===== src/rtl/spi_regfile_peripheral.sv =====
// SPI mode-0 register-file peripheral, oversampled on iclk, with burst access and address auto-increment.
// Optional status word at address 0: define SPI_REGFILE_STATUS_EN.
module spi_regfile_peripheral #(
  parameter int               DATA_W    = 8,
  parameter int               ADDR_W    = 7,
  parameter int               N_REGS    = 60,
  parameter int               N_WR_REGS = 3,
  parameter logic [DATA_W-1:0] WR_RESET = '0
) (
  input  logic                                      iclk,
  input  logic                                      rst,
  input  logic                                      sclk,
  input  logic                                      cs_n,
  input  logic                                      pico,
  input  logic [(N_REGS-1-N_WR_REGS)*DATA_W-1:0]    ro_regs,
  output logic                                      poci,
  output logic [N_WR_REGS*DATA_W-1:0]               wr_regs,
  output logic [N_WR_REGS-1:0]                      wr_strobe,
  output logic                                      busy
);

  localparam int N_RO    = N_REGS - 1 - N_WR_REGS;
  localparam int MAX_BIT = (ADDR_W > DATA_W - 1) ? ADDR_W : DATA_W - 1;
  localparam int CNT_W   = $clog2(MAX_BIT + 1);

  typedef enum logic [1:0] {ST_IDLE, ST_HDR, ST_DATA, ST_WAIT_CS} state_t;

  logic [2:0]          sclk_sh;
  logic [2:0]          cs_sh;
  logic [1:0]          pico_sh;
  logic                sclk_rise;
  logic                sclk_fall;
  logic                cs_q;
  logic                pico_s;

  state_t              state;
  logic [CNT_W-1:0]    bit_cnt;
  logic [ADDR_W-1:0]   hdr_sr;
  logic [ADDR_W-1:0]   addr;
  logic                rw;
  logic [DATA_W-2:0]   rx_sr;
  logic [DATA_W-1:0]   rx_word;
  logic [DATA_W-1:0]   tx_sr;
  logic [DATA_W-1:0]   rd_val;
  logic [N_WR_REGS-1:0] wr_hit;
`ifdef SPI_REGFILE_STATUS_EN
  logic                abort_flag;
  logic [DATA_W-2:0]   wr_count;
`endif

  // Pin synchronisers are pure data pipes; leaving them unreset keeps cs_n visible through rst.
  always_ff @(posedge iclk) begin
    sclk_sh <= {sclk_sh[1:0], sclk};
    cs_sh   <= {cs_sh[1:0], cs_n};
    pico_sh <= {pico_sh[0], pico};
  end

  assign cs_q    = cs_sh[2];
  assign pico_s  = pico_sh[1];
  assign rx_word = {rx_sr, pico_s};

  always_ff @(posedge iclk) begin
    if (rst) begin
      sclk_rise <= 1'b0;
      sclk_fall <= 1'b0;
    end else begin
      sclk_rise <= sclk_sh[1] & ~sclk_sh[2];
      sclk_fall <= ~sclk_sh[1] & sclk_sh[2];
    end
  end

  always_comb begin
    rd_val = '0;
    wr_hit = '0;
    for (int i = 0; i < N_WR_REGS; i++) begin
      if (addr == ADDR_W'(i + 1)) begin
        rd_val    = wr_regs[i*DATA_W +: DATA_W];
        wr_hit[i] = 1'b1;
      end
    end
    for (int i = 0; i < N_RO; i++) begin
      if (addr == ADDR_W'(i + 1 + N_WR_REGS)) rd_val = ro_regs[i*DATA_W +: DATA_W];
    end
`ifdef SPI_REGFILE_STATUS_EN
    if (addr == '0) rd_val = {wr_count, abort_flag};
`endif
  end

  // cs_n high overrides everything, so a word whose last bit coincides with cs_n rise is dropped.
  always_ff @(posedge iclk) begin
    if (rst) begin
      state     <= cs_q ? ST_IDLE : ST_WAIT_CS;
      bit_cnt   <= '0;
      hdr_sr    <= '0;
      addr      <= '0;
      rw        <= 1'b0;
      rx_sr     <= '0;
      tx_sr     <= '0;
      poci      <= 1'b0;
      busy      <= 1'b0;
      wr_strobe <= '0;
      wr_regs   <= {N_WR_REGS{WR_RESET}};
`ifdef SPI_REGFILE_STATUS_EN
      abort_flag <= 1'b0;
      wr_count   <= '0;
`endif
    end else begin
      wr_strobe <= '0;
      if (cs_q) begin
`ifdef SPI_REGFILE_STATUS_EN
        if ((state == ST_HDR || state == ST_DATA) && bit_cnt != '0) abort_flag <= 1'b1;
`endif
        state   <= ST_IDLE;
        busy    <= 1'b0;
        poci    <= 1'b0;
        bit_cnt <= '0;
      end else begin
        case (state)
          // IDLE is only ever entered with cs_n high, so seeing it low here is the frame-start fall.
          ST_IDLE: begin
            state   <= ST_HDR;
            busy    <= 1'b1;
            bit_cnt <= '0;
          end
          ST_HDR: begin
            if (sclk_rise) begin
              if (bit_cnt == CNT_W'(ADDR_W)) begin
                rw      <= hdr_sr[ADDR_W-1];
                addr    <= {hdr_sr[ADDR_W-2:0], pico_s};
                state   <= ST_DATA;
                bit_cnt <= '0;
              end else begin
                hdr_sr  <= {hdr_sr[ADDR_W-2:0], pico_s};
                bit_cnt <= bit_cnt + CNT_W'(1);
              end
            end
          end
          ST_DATA: begin
            if (sclk_rise) begin
              if (bit_cnt == CNT_W'(DATA_W - 1)) begin
                if (rw) begin
                  for (int i = 0; i < N_WR_REGS; i++) begin
                    if (wr_hit[i]) begin
                      wr_regs[i*DATA_W +: DATA_W] <= rx_word;
                      wr_strobe[i]                <= 1'b1;
                    end
                  end
`ifdef SPI_REGFILE_STATUS_EN
                  if (|wr_hit) wr_count <= wr_count + (DATA_W-1)'(1);
`endif
                end
                addr    <= addr + ADDR_W'(1);
                bit_cnt <= '0;
              end else begin
                rx_sr   <= {rx_sr[DATA_W-3:0], pico_s};
                bit_cnt <= bit_cnt + CNT_W'(1);
              end
            end
            // A fall with the bit counter at zero marks a word boundary: load the next readout value.
            if (sclk_fall) begin
              if (bit_cnt == '0) begin
                poci  <= rd_val[DATA_W-1];
                tx_sr <= {rd_val[DATA_W-2:0], 1'b0};
`ifdef SPI_REGFILE_STATUS_EN
                if (addr == '0) abort_flag <= 1'b0;
`endif
              end else begin
                poci  <= tx_sr[DATA_W-1];
                tx_sr <= {tx_sr[DATA_W-2:0], 1'b0};
              end
            end
          end
          default: begin
            state <= ST_WAIT_CS;
            busy  <= 1'b0;
          end
        endcase
      end
    end
  end

endmodule


===== config.mk =====
export PLATFORM = asap7
export DESIGN_NAME = spi_regfile_peripheral
export DESIGN_NICKNAME = d
export VERILOG_FILES = /design/src/rtl/spi_regfile_peripheral.sv
export SDC_FILE = /design/constraint.sdc
export NUM_CORES = 1
export LEC_CHECK = 0
export ABC_AREA = 1
export BUFFER_PORTS_ARGS = -buffer_cell BUFx2_ASAP7_75t_R
export CAP_MARGIN = 30
export CORE_MARGIN = 1
export CORE_UTILIZATION = 52
export CORNER = WC
export DETAILED_ROUTE_END_ITERATION = 12
export MAX_ROUTING_LAYER = M5
export PLACE_DENSITY = 0.89
export REMOVE_ABC_BUFFERS = 1
export SLEW_MARGIN = 20
export SYNTH_ARGS = -nofsm -noshare
export SYNTH_HDL_FRONTEND = slang
export SYNTH_SLANG_ARGS = --single-unit

===== constraint.sdc =====
# times in ps, capacitances in fF
create_clock -name iclk -period 965 [get_ports iclk]
set_input_delay 144.75 -clock iclk [delete_from_list [all_inputs] [get_ports iclk]]
set_output_delay 144.75 -clock iclk [all_outputs]
set_load 5 [all_outputs]

==> results of run 1 <==
cells in the mapped netlist, types with 7 or more instances:
cell      count  area (um^2)
OR3x1        28         2.45
AO32x1       40         4.67
INVx1       116         5.07
AND2x2       38         3.32
NOR2x1       42         3.67
OR2x2        12         1.05
AOI21x1      42         4.90
INVx2        13        0.758
AOI22x1      14         2.04
NAND2x2      16         2.33
OR4x1        10         1.02
NOR3x1        9         1.44
BUFx6f        7         1.02
AO221x1      31         4.52
BUFx2        72         5.25
NAND3x1      28         4.49
AND3x1       86         7.52
NAND2x1     131         11.5
DFFHQNx1     73         21.3
AO22x1       27         3.54
OA21x2       13         1.33
NOR2x2       13         1.90
OAI21x1      28         3.27
AOI221x1     17         3.47
AND4x1        7        0.714
OA211x2      45         5.25
AO21x1       58         5.07
stage by stage:
stage	area [um^2]	worst slack, ps
floorplan	108	100
global placement	147	220
detailed placement	147	211
CTS	149	206
global route	150	171
finish	150	195
flip-flops by register name, summed over array words and instances, names as in the netlist:
signal and count:
pico_sh 2, hdr_sr 7, sclk_rise 1, wr_strobe 3, wr_regs 24, poci 1, rx_sr 7, rw 1
sclk_fall 1, sclk_sh 3, addr 7, state 2, tx_sr 7, busy 1, bit_cnt 3, cs_sh 3
routing by layer:
metal / vias up / global-route usage
M7: - / -
M2: 6215 / 0.402
M1: 4521 / -
M5: 0 / 0.128
M4: 465 / 0.0671
M3: 1594 / 0.369
M6: 0 / -
cells in the final DEF (no fill, tap or decap), types with 40 or more instances in the layout:
| cell | n |
|---|---|
| BUFx2 | 486 |
| NAND2x1 | 131 |
| INVx1 | 116 |
| AND3x1 | 86 |
| DFFHQNx1 | 73 |
| AO21x1 | 58 |
| OA211x2 | 45 |
| NOR2x1 | 42 |
| AOI21x1 | 42 |
| AO32x1 | 40 |
power breakdown:
| group | total (mW) | switching [mW] | internal, mW |
|---|---|---|---|
| Clock | 0.0542 | 0.0269 | 0.0273 |
| Sequential | 0.0720 | 0.000747 | 0.0711 |
| Combinational | 0.0372 | 0.0137 | 0.0216 |
worst min-delay path by stage:
| stage | startpoint | to | depth (start not counted) |
|---|---|---|---|
| after floorplan | cs_sh[0] | cs_sh[1] | 1 |
| after global placement | sclk_sh[0] | sclk_sh[1] | 1 |
| after detailed placement | cs_sh[1] | cs_sh[2] | 1 |
| after CTS | cs_n | cs_sh[0] | 1 |
| after global routing | sclk | sclk_sh[0] | 1 |
| final | cs_n | cs_sh[0] | 1 |
layout make-up:
class,count,area (um^2)
clock buffers,12,1.63
clock inverters,4,0.569
fillers,1183,66.9
inverters,133,6.20
multi-input cells,746,80.8
flip-flops and latches,73,21.3
well taps,108,3.15
repair buffers,490,36.0
logic make-up after synthesis:
group                  Yosys count  synth area share
DFF                             73             0.185
AOI/OAI and AO/OA              317             0.333
and+or+nand+nor                429             0.368
buffers and inverters          218             0.114
critical path, stage by stage, from the launching register on:
cell and delay (ps):
DFFHQNx1 117, INVx1 38, NOR2x1 80, BUFx6f 78, NAND2x2 47, INVx2 33
AOI21x1 26, OAI21x1 29, NAND3x1 25, OAI21x1 21, NAND3x1 25, NOR2x1 22
AOI21x1 25, OAI21x1 20, AOI21x1 21, OAI21x1 17, AOI21x1 23, NOR3x1 24
AOI21x1 23, OAI21x1 18, AOI21x1 19
==> impl_metrics.csv, run 1 <==
group,metric,value,unit
clocking,cts_setup_buffers,0,
clocking,postCtsResizedCells,0,
clocking,cts_sinks,73,
final_layout,layout.nets,1906,
clocking,cts_buffers,9,
grt,grt_max_degree,39,
sta,setup_viol,0,
sta,max_slew_margin,0.239,
run,maxCapViolations,0,
placement,io_buffers,481,
synth,yosysWarnings,1,
synth,synth-seq-cells,73,
synth,ys.flop_type,"DFFHQNx1",
power,p_total,163,uW
sta,worst_slew_pin_slew,243,ps
setup_path,cp.required,1035,ps
status,status,"finished clean",
clocking,root_buffer,"BUFx4",
floorplanning,design.die.area,285,um^2
synth,async_flop_share,0,
routing,routed_wl,4.88,mm
final_layout,stdcell_count,1566,
clocking,cts_hold_buf,0,
clocking,clockBufferDepth,2,
setup_path,ff2ff_path_depth,20,
grt,grtUsageTotal,0.255,
routing,drc,0,
power,power.density,1090,nW/um^2
synth,ys_seq_area_frac,0.185,
grt,grt_pass1_wl,6.82,mm
routing,drt_iter0_drc,364,
setup_path,worstPathArrival,840,ps
setup_path,crit_path_end,"tx_sr[1]",
sta,finalCritPeriodShare,0.798,
placement,gp_congestion,0.773,
setup_path,setup.worst_path.start,"addr[4]",
sta,hold_viol,0,
final_layout,antenna_cells,0,
floorplanning,initial_core_util,0.532,
routing,vias,12800,
power,peakVddDrop,0.655,mV
power,leakagePower,2080,nW
synth,yosysUniqueCellTypes,34,
sta,fmax,1300,MHz
final_layout,fin_util,0.691,
clocking,path_clk_slew,38,ps
synth,synth_cells,1037,
setup_path,cp-start-kind,"flip-flop",
routing,wl_m2,1.34,mm
floorplanning,core,217,um^2
sta,clock_skew,8.08,ps
routing,dr_wl_m4,878,um
placement,dp_hpwl,4.02,mm
sta,fin_setup_tns,0,ps
setup_path,worstReg2RegStart,"addr[4]",
routing,drt_pass1_iterations,4,
floorplanning,die_w,16.9,um
grt,grt_pass1_vias,11800,
clocking,clk_latency,94,ps
setup_path,crit_fanout,38,
routing,m3_length,2.06,mm
floorplanning,fp-row-count,54,
clocking,cts_tree,"built",
final_layout,drive_gt1_frac,0.453,
floorplanning,die_y,16.9,um
sta,layout_min_cycle_time,770,ps
routing,antenna_left,0,
routing,dr.max_layer_used,"M5",
sta,whs,49.7,ps
sta,rsz0062_at_grt,"no",
routing,via_per_inst,8.17,
setup_path,rr_endpoint,"tx_sr[1]",
synth,syn-cell-area,115,um^2
routing,post_drt_wl_per_cell,3.12,um
setup_path,crit_path_end_kind,"flip-flop",
synth,avgSynthCellArea,0.111,um^2
placement,dpl.cell_count,1548,
setup_path,critical_path_class,"reg -> reg",
sta,drv_slew,0,
clocking,h-tree-depth,3,
min_path,hold_class,"in -> reg",
floorplanning,ios,482,
grt,grt_overflow_total,0,
setup_path,r2r_slack,195,ps
final_layout,syn_to_final_growth,29.8,%
Note: power is estimated with default switching activity, not from simulation.
==> run 2, diff against run 1 <==
- ABC_AREA: 1 -> 0
- CORE_UTILIZATION: 52 -> 47
- PLACE_DENSITY: 0.89 -> 0.84
- clock period: 965 -> 770 ps (I/O delays scaled with it)
==> run 2 against run 1 <==
Net effect: count of clock-buffer cells in the layout shrank 2; power grew 26%; largest cell class unchanged; synthesized cell count shrank 12%; combinational power grew 16%; clock power grew 34%.
==> impl_metrics.csv, run 2 <==
group,metric,value,unit
status,status,"finished clean",
synth,synth_most_common_cell,"BUFx2",
grt,grtUsageTotal,0.265,
final_layout,fin_area,141,um^2
placement,io_buffers,481,
floorplanning,design.die.area,290,um^2
synth,ys_seq_area_frac,0.201,
power,power.density,1450,nW/um^2
final_layout,mostFrequentLayoutCells,"BUFx2 (521), AO32x1 (88), INVx1 (74)",
clocking,cts_buffers,9,
sta,drv_slew,0,
floorplanning,initial_core_util,0.477,
sta,fin_setup_tns,0,ps
floorplanning,die_y,17.0,um
clocking,cts_tree,"built",
power,seqPwrFrac,0.436,
sta,rsz0062_at_grt,"no",
sta,max_slew_margin,0.411,
sta,hold_viol,0,
synth,synth_cells,916,
clocking,clk_latency,100,ps
final_layout,largest_reg_flops,24,
routing,drt_iter0_drc,466,
power,clkPwrFrac,0.354,
clocking,cts_sinks,73,
sta,layout_min_cycle_time,755,ps
grt,grt_pass1_vias,11900,
synth,synth-seq-cells,73,
setup_path,crit_path_end_kind,"flip-flop",
placement,dpl_cell_area,138,um^2
sta,fmax,1330,MHz
final_layout,fin_util,0.636,
clocking,root_buffer,"BUFx4",
grt,grt_pass1_wl,7.09,mm
placement,dp_hpwl,4.27,mm
power,leakagePower,2020,nW
clocking,cts_hold_buf,0,
run,maxCapViolations,0,
setup_path,setup.worst_path.start,"addr[3]",
floorplanning,ios,482,
setup_path,cp.required,865,ps
setup_path,crit_fanout,14,
routing,antenna_left,0,
setup_path,worstReg2RegStart,"addr[3]",
routing,vias,13200,
setup_path,cp-start-kind,"flip-flop",
synth,yosysUniqueCellTypes,39,
power,swShare,0.275,
min_path,hold_class,"in -> reg",
final_layout,final_common_cell,"BUFx2",
clocking,postCtsResizedCells,0,
synth,syn-cell-area,106,um^2
setup_path,path_cells,"NOR2x2 -> AND3x1 -> BUFx2 -> AO32x1 -> OR4x1 -> AO221x1 -> OR4x1 -> AO221x1 -> AO221x1 -> AO221x1 -> OA211x2",
clocking,cts_setup_buffers,0,
final_layout,layout.nets,1786,
floorplanning,die_w,17.0,um
setup_path,cpMaxStageDelayCell,"DFFHQNx1",
setup_path,crit_top_cell,"AO221x1",
final_layout,seq_area,21.3,um^2
synth,avgSynthCellArea,0.116,um^2
clocking,h-tree-depth,3,
synth,async_flop_share,0,
sta,clock_skew,7.78,ps
min_path,hp-start,"cs_n",
setup_path,worstPathArrival,850,ps
clocking,clockBufferDepth,2,
synth,ys.flop_type,"DFFHQNx1",
final_layout,regMostFlops,"wr_regs",
final_layout,antenna_cells,0,
routing,post_drt_wl_per_cell,3.58,um
grt,grt_max_degree,39,
routing,routed_wl,5.18,mm
floorplanning,fp-row-count,55,
final_layout,drive_gt1_frac,0.568,
synth,synth_top_area_share,0.201,
setup_path,critical-path-max-stage-delay,141,ps
setup_path,critical_path_class,"reg -> reg",
grt,grt_overflow_total,0,
synth,synth.area.top_cells,"DFFHQNx1 (20%), AO32x1 (9.7%), AO22x1 (8.0%)",
sta,worst_slew_pin_slew,189,ps
clocking,path_clk_slew,42,ps
sta,whs,14.5,ps
power,pwr-share-comb,0.210,
sta,setup_viol,0,
power,peakVddDrop,1.10,mV
synth,yosysWarnings,1,
final_layout,fillers,1185,
routing,via_per_inst,9.13,
routing,drt_pass1_iterations,4,
floorplanning,core,222,um^2
placement,gp_congestion,0.784,
power,p_int,147,uW
sta,finalCritPeriodShare,0.980,
final_layout,syn_to_final_growth,33.3,%
final_layout,multiInputGateArea,71.6,um^2
synth,synth_area_leader_cell,"DFFHQNx1",
power,switchingPower,56.5,uW
routing,drc,0,
synth,synth_commonest_cells,"BUFx2 (108), AO32x1 (88), INVx1 (75), DFFHQNx1 (73), AO22x1 (65)",
==> run 2: area by class of cell <==
class | count | area share
multi-input cells | 642 | 0.506
repair buffers | 529 | 0.275
flip-flops and latches | 73 | 0.151
inverters | 78 | 0.0248
well taps | 110 | 0.0227
clock inverters | 6 | 0.0106
clock buffers | 10 | 0.00959
==> run 2: path summary, 6_finish.rpt <==
path              endpoint  slack, ps  depth (start not counted)
hold / removal    cs_sh[0]         14                          1
setup reg to reg      poci         15                         11
setup / recovery      poci         15                         11
hold reg to reg   cs_sh[2]         62                          1
==> run 2: power groups by stage <==
stage / Sequential, mW / Combinational, mW / Clock (mW)
after floorplan: 0.0932 / 0.00722 / 0
after global placement: 0.0933 / 0.0422 / 0
after detailed placement: 0.0933 / 0.0419 / 0
after CTS: 0.0895 / 0.0422 / 0.0718
after global routing: 0.0896 / 0.0439 / 0.0752
final: 0.0895 / 0.0431 / 0.0727
==> run 2: stage by stage <==
| step | instances | setup slack [ps] | power, mW |
|---|---|---|---|
| 6_report | 1448 | 15.3 | 0.205 |
| 4_1_cts | 1448 | 22.4 | 0.204 |
| 3_3_place_gp | 1432 | 46.2 | 0.135 |
| 2_1_floorplan | 793 | -31.4 | 0.100 |
| 3_5_place_dp | 1432 | 32.9 | 0.135 |
| 5_1_grt | 1448 | 4.02 | 0.209 |
==> run 2: critical path, delay by kind of cell (launching register included) <==
kind,cells,cell delay (ps)
AO/OA/AOI/OAI,6,296
buffers and inverters,1,64
flip-flops,1,141
AND/OR/NAND/NOR,4,248
==> run 2: layer usage <==
| metal | GRT usage | vias up | wire, um | part of all wire |
|---|---|---|---|---|
| M3 | 0.359 | 2074 | 2050 | 0.40 |
| M1 | - | 4457 | - | - |
| M7 | - | - | 0 | 0 |
| M6 | - | 0 | 0 | 0 |
| M5 | 0.0797 | 0 | 423 | 0.082 |
| M2 | 0.442 | 6299 | 1360 | 0.26 |
| M4 | 0.131 | 396 | 1340 | 0.26 |
==> run 2: cell families (layout without fill, tap and decap cells) <==
| family | Yosys count | after routing | synth area share |
|---|---|---|---|
| compound gates | 396 | 396 | 0.460 |
| buf+inv | 201 | 623 | 0.124 |
| simple gates | 244 | 244 | 0.213 |
| flops | 73 | 73 | 0.201 |
| fa+ha+maj | 2 | 2 | 0.00248 |
==> run 3, diff against run 2 <==
- CORE_MARGIN: 1 -> 1.2
==> run 3 against run 2 <==
Net effect: global-route usage down 1.0 points; design area is essentially flat; setup slack better by 9.8 ps; register-to-register slack gained 9.8 ps; highest routed layer unchanged; non-clock buffer count fell by 4; largest power group unchanged; count of clock-buffer cells in the layout is 1 higher; clock skew increased by 0.35 ps; worst hold slack improved by 0.091 ps; cell count fell by 0.28%; largest cell class unchanged; via count down 0.29%.
==> impl_metrics.csv, run 3 (synthesis results as in run 2) <==
group,metric,value,unit
sta,whs,14.6,ps
floorplanning,design.die.area,303,um^2
clocking,clk_latency,100,ps
power,power.density,1500,nW/um^2
min_path,holdPathStages,1,
placement,dpl_cell_area,138,um^2
routing,wl_m2,1.43,mm
min_path,hp-start,"sclk",
status,status,"finished clean",
setup_path,crit_path_end_kind,"flip-flop",
grt,grt_overflow_total,0,
setup_path,crit_top_cell,"AO221x1",
final_layout,regMostFlops,"wr_regs",
sta,drv_slew,0,
floorplanning,core,222,um^2
grt,grtUsageTotal,0.255,
final_layout,syn_to_final_growth,33.2,%
final_layout,stdcell_count,1444,
grt,grt_pass1_vias,11700,
final_layout,largest_reg_flops,24,
routing,vias,13200,
setup_path,critical_path_class,"reg -> reg",
clocking,cts_sinks,73,
placement,pre_cts_slack,43.6,ps
setup_path,cp-start-kind,"flip-flop",
placement,io_buffers,481,
floorplanning,initial_core_util,0.477,
final_layout,fin_util,0.636,
routing,post_drt_wl_per_cell,3.64,um
sta,fmax,1340,MHz
sta,finalCritPeriodShare,0.967,
sta,hold_viol,0,
routing,routed_wl,5.26,mm
setup_path,worstReg2RegStart,"addr[1]",
setup_path,r2r_slack,25,ps
final_layout,final_common_cell,"BUFx2",
clocking,cts_buffers,9,
setup_path,crit_fanout,20,
setup_path,worstPathArrival,841,ps
min_path,min_to,"sclk_sh[0]",
clocking,root_buffer,"BUFx4",
sta,layout_min_cycle_time,745,ps
clocking,postCtsResizedCells,0,
setup_path,path_cells,"NOR2x2 -> AND3x2 -> AO22x1 -> AO32x1 -> OR5x1 -> OR4x1 -> AO221x1 -> AO221x1 -> AO221x1 -> OA211x2",
routing,drt_pass1_iterations,4,
clocking,h-tree-depth,3,
clocking,cts_setup_buffers,0,
final_layout,antenna_cells,0,
power,peakVddDrop,1.24,mV
setup_path,crit_family,"simple AND/OR/NAND/NOR gates",
grt,grt_pass1_wl,7.18,mm
sta,clock_skew,8.13,ps
sta,setup_ws,25.1,ps
setup_path,path_buf_inv,0,
setup_path,ff2ff_path_depth,10,
floorplanning,fp-row-count,55,
sta,max_slew_margin,0.445,
floorplanning,die_w,17.4,um
min_path,hold_class,"in -> reg",
routing,drt_iter0_drc,503,
floorplanning,die_y,17.4,um
power,leakagePower,2030,nW
run,maxCapViolations,0,
placement,gp_congestion,0.740,
clocking,cts_tree,"built",
clocking,cts_hold_buf,0,
routing,dr_wl_m4,1.29,mm
final_layout,drive_gt1_frac,0.566,
routing,drc,0,
setup_path,critical-path-max-stage-delay,139,ps
sta,rsz0062_at_grt,"no",
final_layout,mostFrequentLayoutCells,"BUFx2 (511), AO32x1 (88), INVx1 (74)",
setup_path,cp.required,867,ps
setup_path,rr_endpoint,"poci",
placement,dpl.cell_count,1428,
routing,via_per_inst,9.13,
grt,grt_max_degree,39,
setup_path,cpMaxStageDelayCell,"DFFHQNx1",
routing,dr.max_layer_used,"M5",
routing,m3_length,2.14,mm
sta,worst_slew_pin_slew,178,ps
floorplanning,ios,482,
final_layout,fin_area,141,um^2
clocking,clockBufferDepth,2,
final_layout,layout.nets,1782,
routing,antenna_left,0,
placement,dp_hpwl,4.29,mm
sta,setup_viol,0,
clocking,path_clk_slew,41,ps
-- run 3: changes by cell type in the layout (fill, tap and decap cells not counted), moves of 2 or more --
cell | before | now
BUFx2 | 521 | 511
CKINVDCx5p33 | 2 | 0
BUFx6f | 3 | 6
BUFx3 | 4 | 6
-- run 3: cell type report --
class,instances,area [um^2]
clock buffer,11,1.79
clock inverter,5,0.977
fill,1218,80.9
inverter,78,3.50
multi-input combinational,642,71.6
sequential,73,21.3
tap,110,3.21
timing repair buffer,525,38.9
-- run 3: worst max-delay path by stage --
stage	startpoint	depth (start not counted)	end	slack [ps]
4_1_cts	addr[1]	10	tx_sr[6]	38
6_report	addr[1]	10	poci	25
2_1_floorplan	addr[4]	10	tx_sr[7]	-31
3_3_place_gp	addr[1]	10	tx_sr[6]	52
5_1_grt	addr[2]	11	tx_sr[7]	19
3_5_place_dp	addr[1]	10	tx_sr[6]	44
-- run 3: through the flow --
step / TNS [ps] / power (mW)
finish: 0 / 0.212
floorplan: -55.7 / 0.100
CTS: 0 / 0.211
global placement: 0 / 0.135
global route: 0 / 0.215
detailed placement: 0 / 0.135
-- run 3: worst register-to-register path: stages (launching register included) --
cell	delay, ps
DFFHQNx1	139
NOR2x2	70
AND3x2	85
AO22x1	63
AO32x1	45
OR5x1	74
OR4x1	74
AO221x1	50
AO221x1	45
AO221x1	44
OA211x2	54
-- run 3: layer usage --
metal	track usage	vias up
M7	-	-
M3	0.353	1992
M4	0.125	397
M1	-	4449
M2	0.417	6350
M6	-	0
M5	0.0735	0
-- run 3: report_power, final --
| part | total [mW] | internal (mW) | switching (mW) | leakage, nW |
|---|---|---|---|---|
| clock network | 0.0801 | 0.0409 | 0.0391 | 45.2 |
| logic | 0.0427 | 0.0264 | 0.0145 | 1800 |
| registers | 0.0895 | 0.0884 | 0.000962 | 190 |
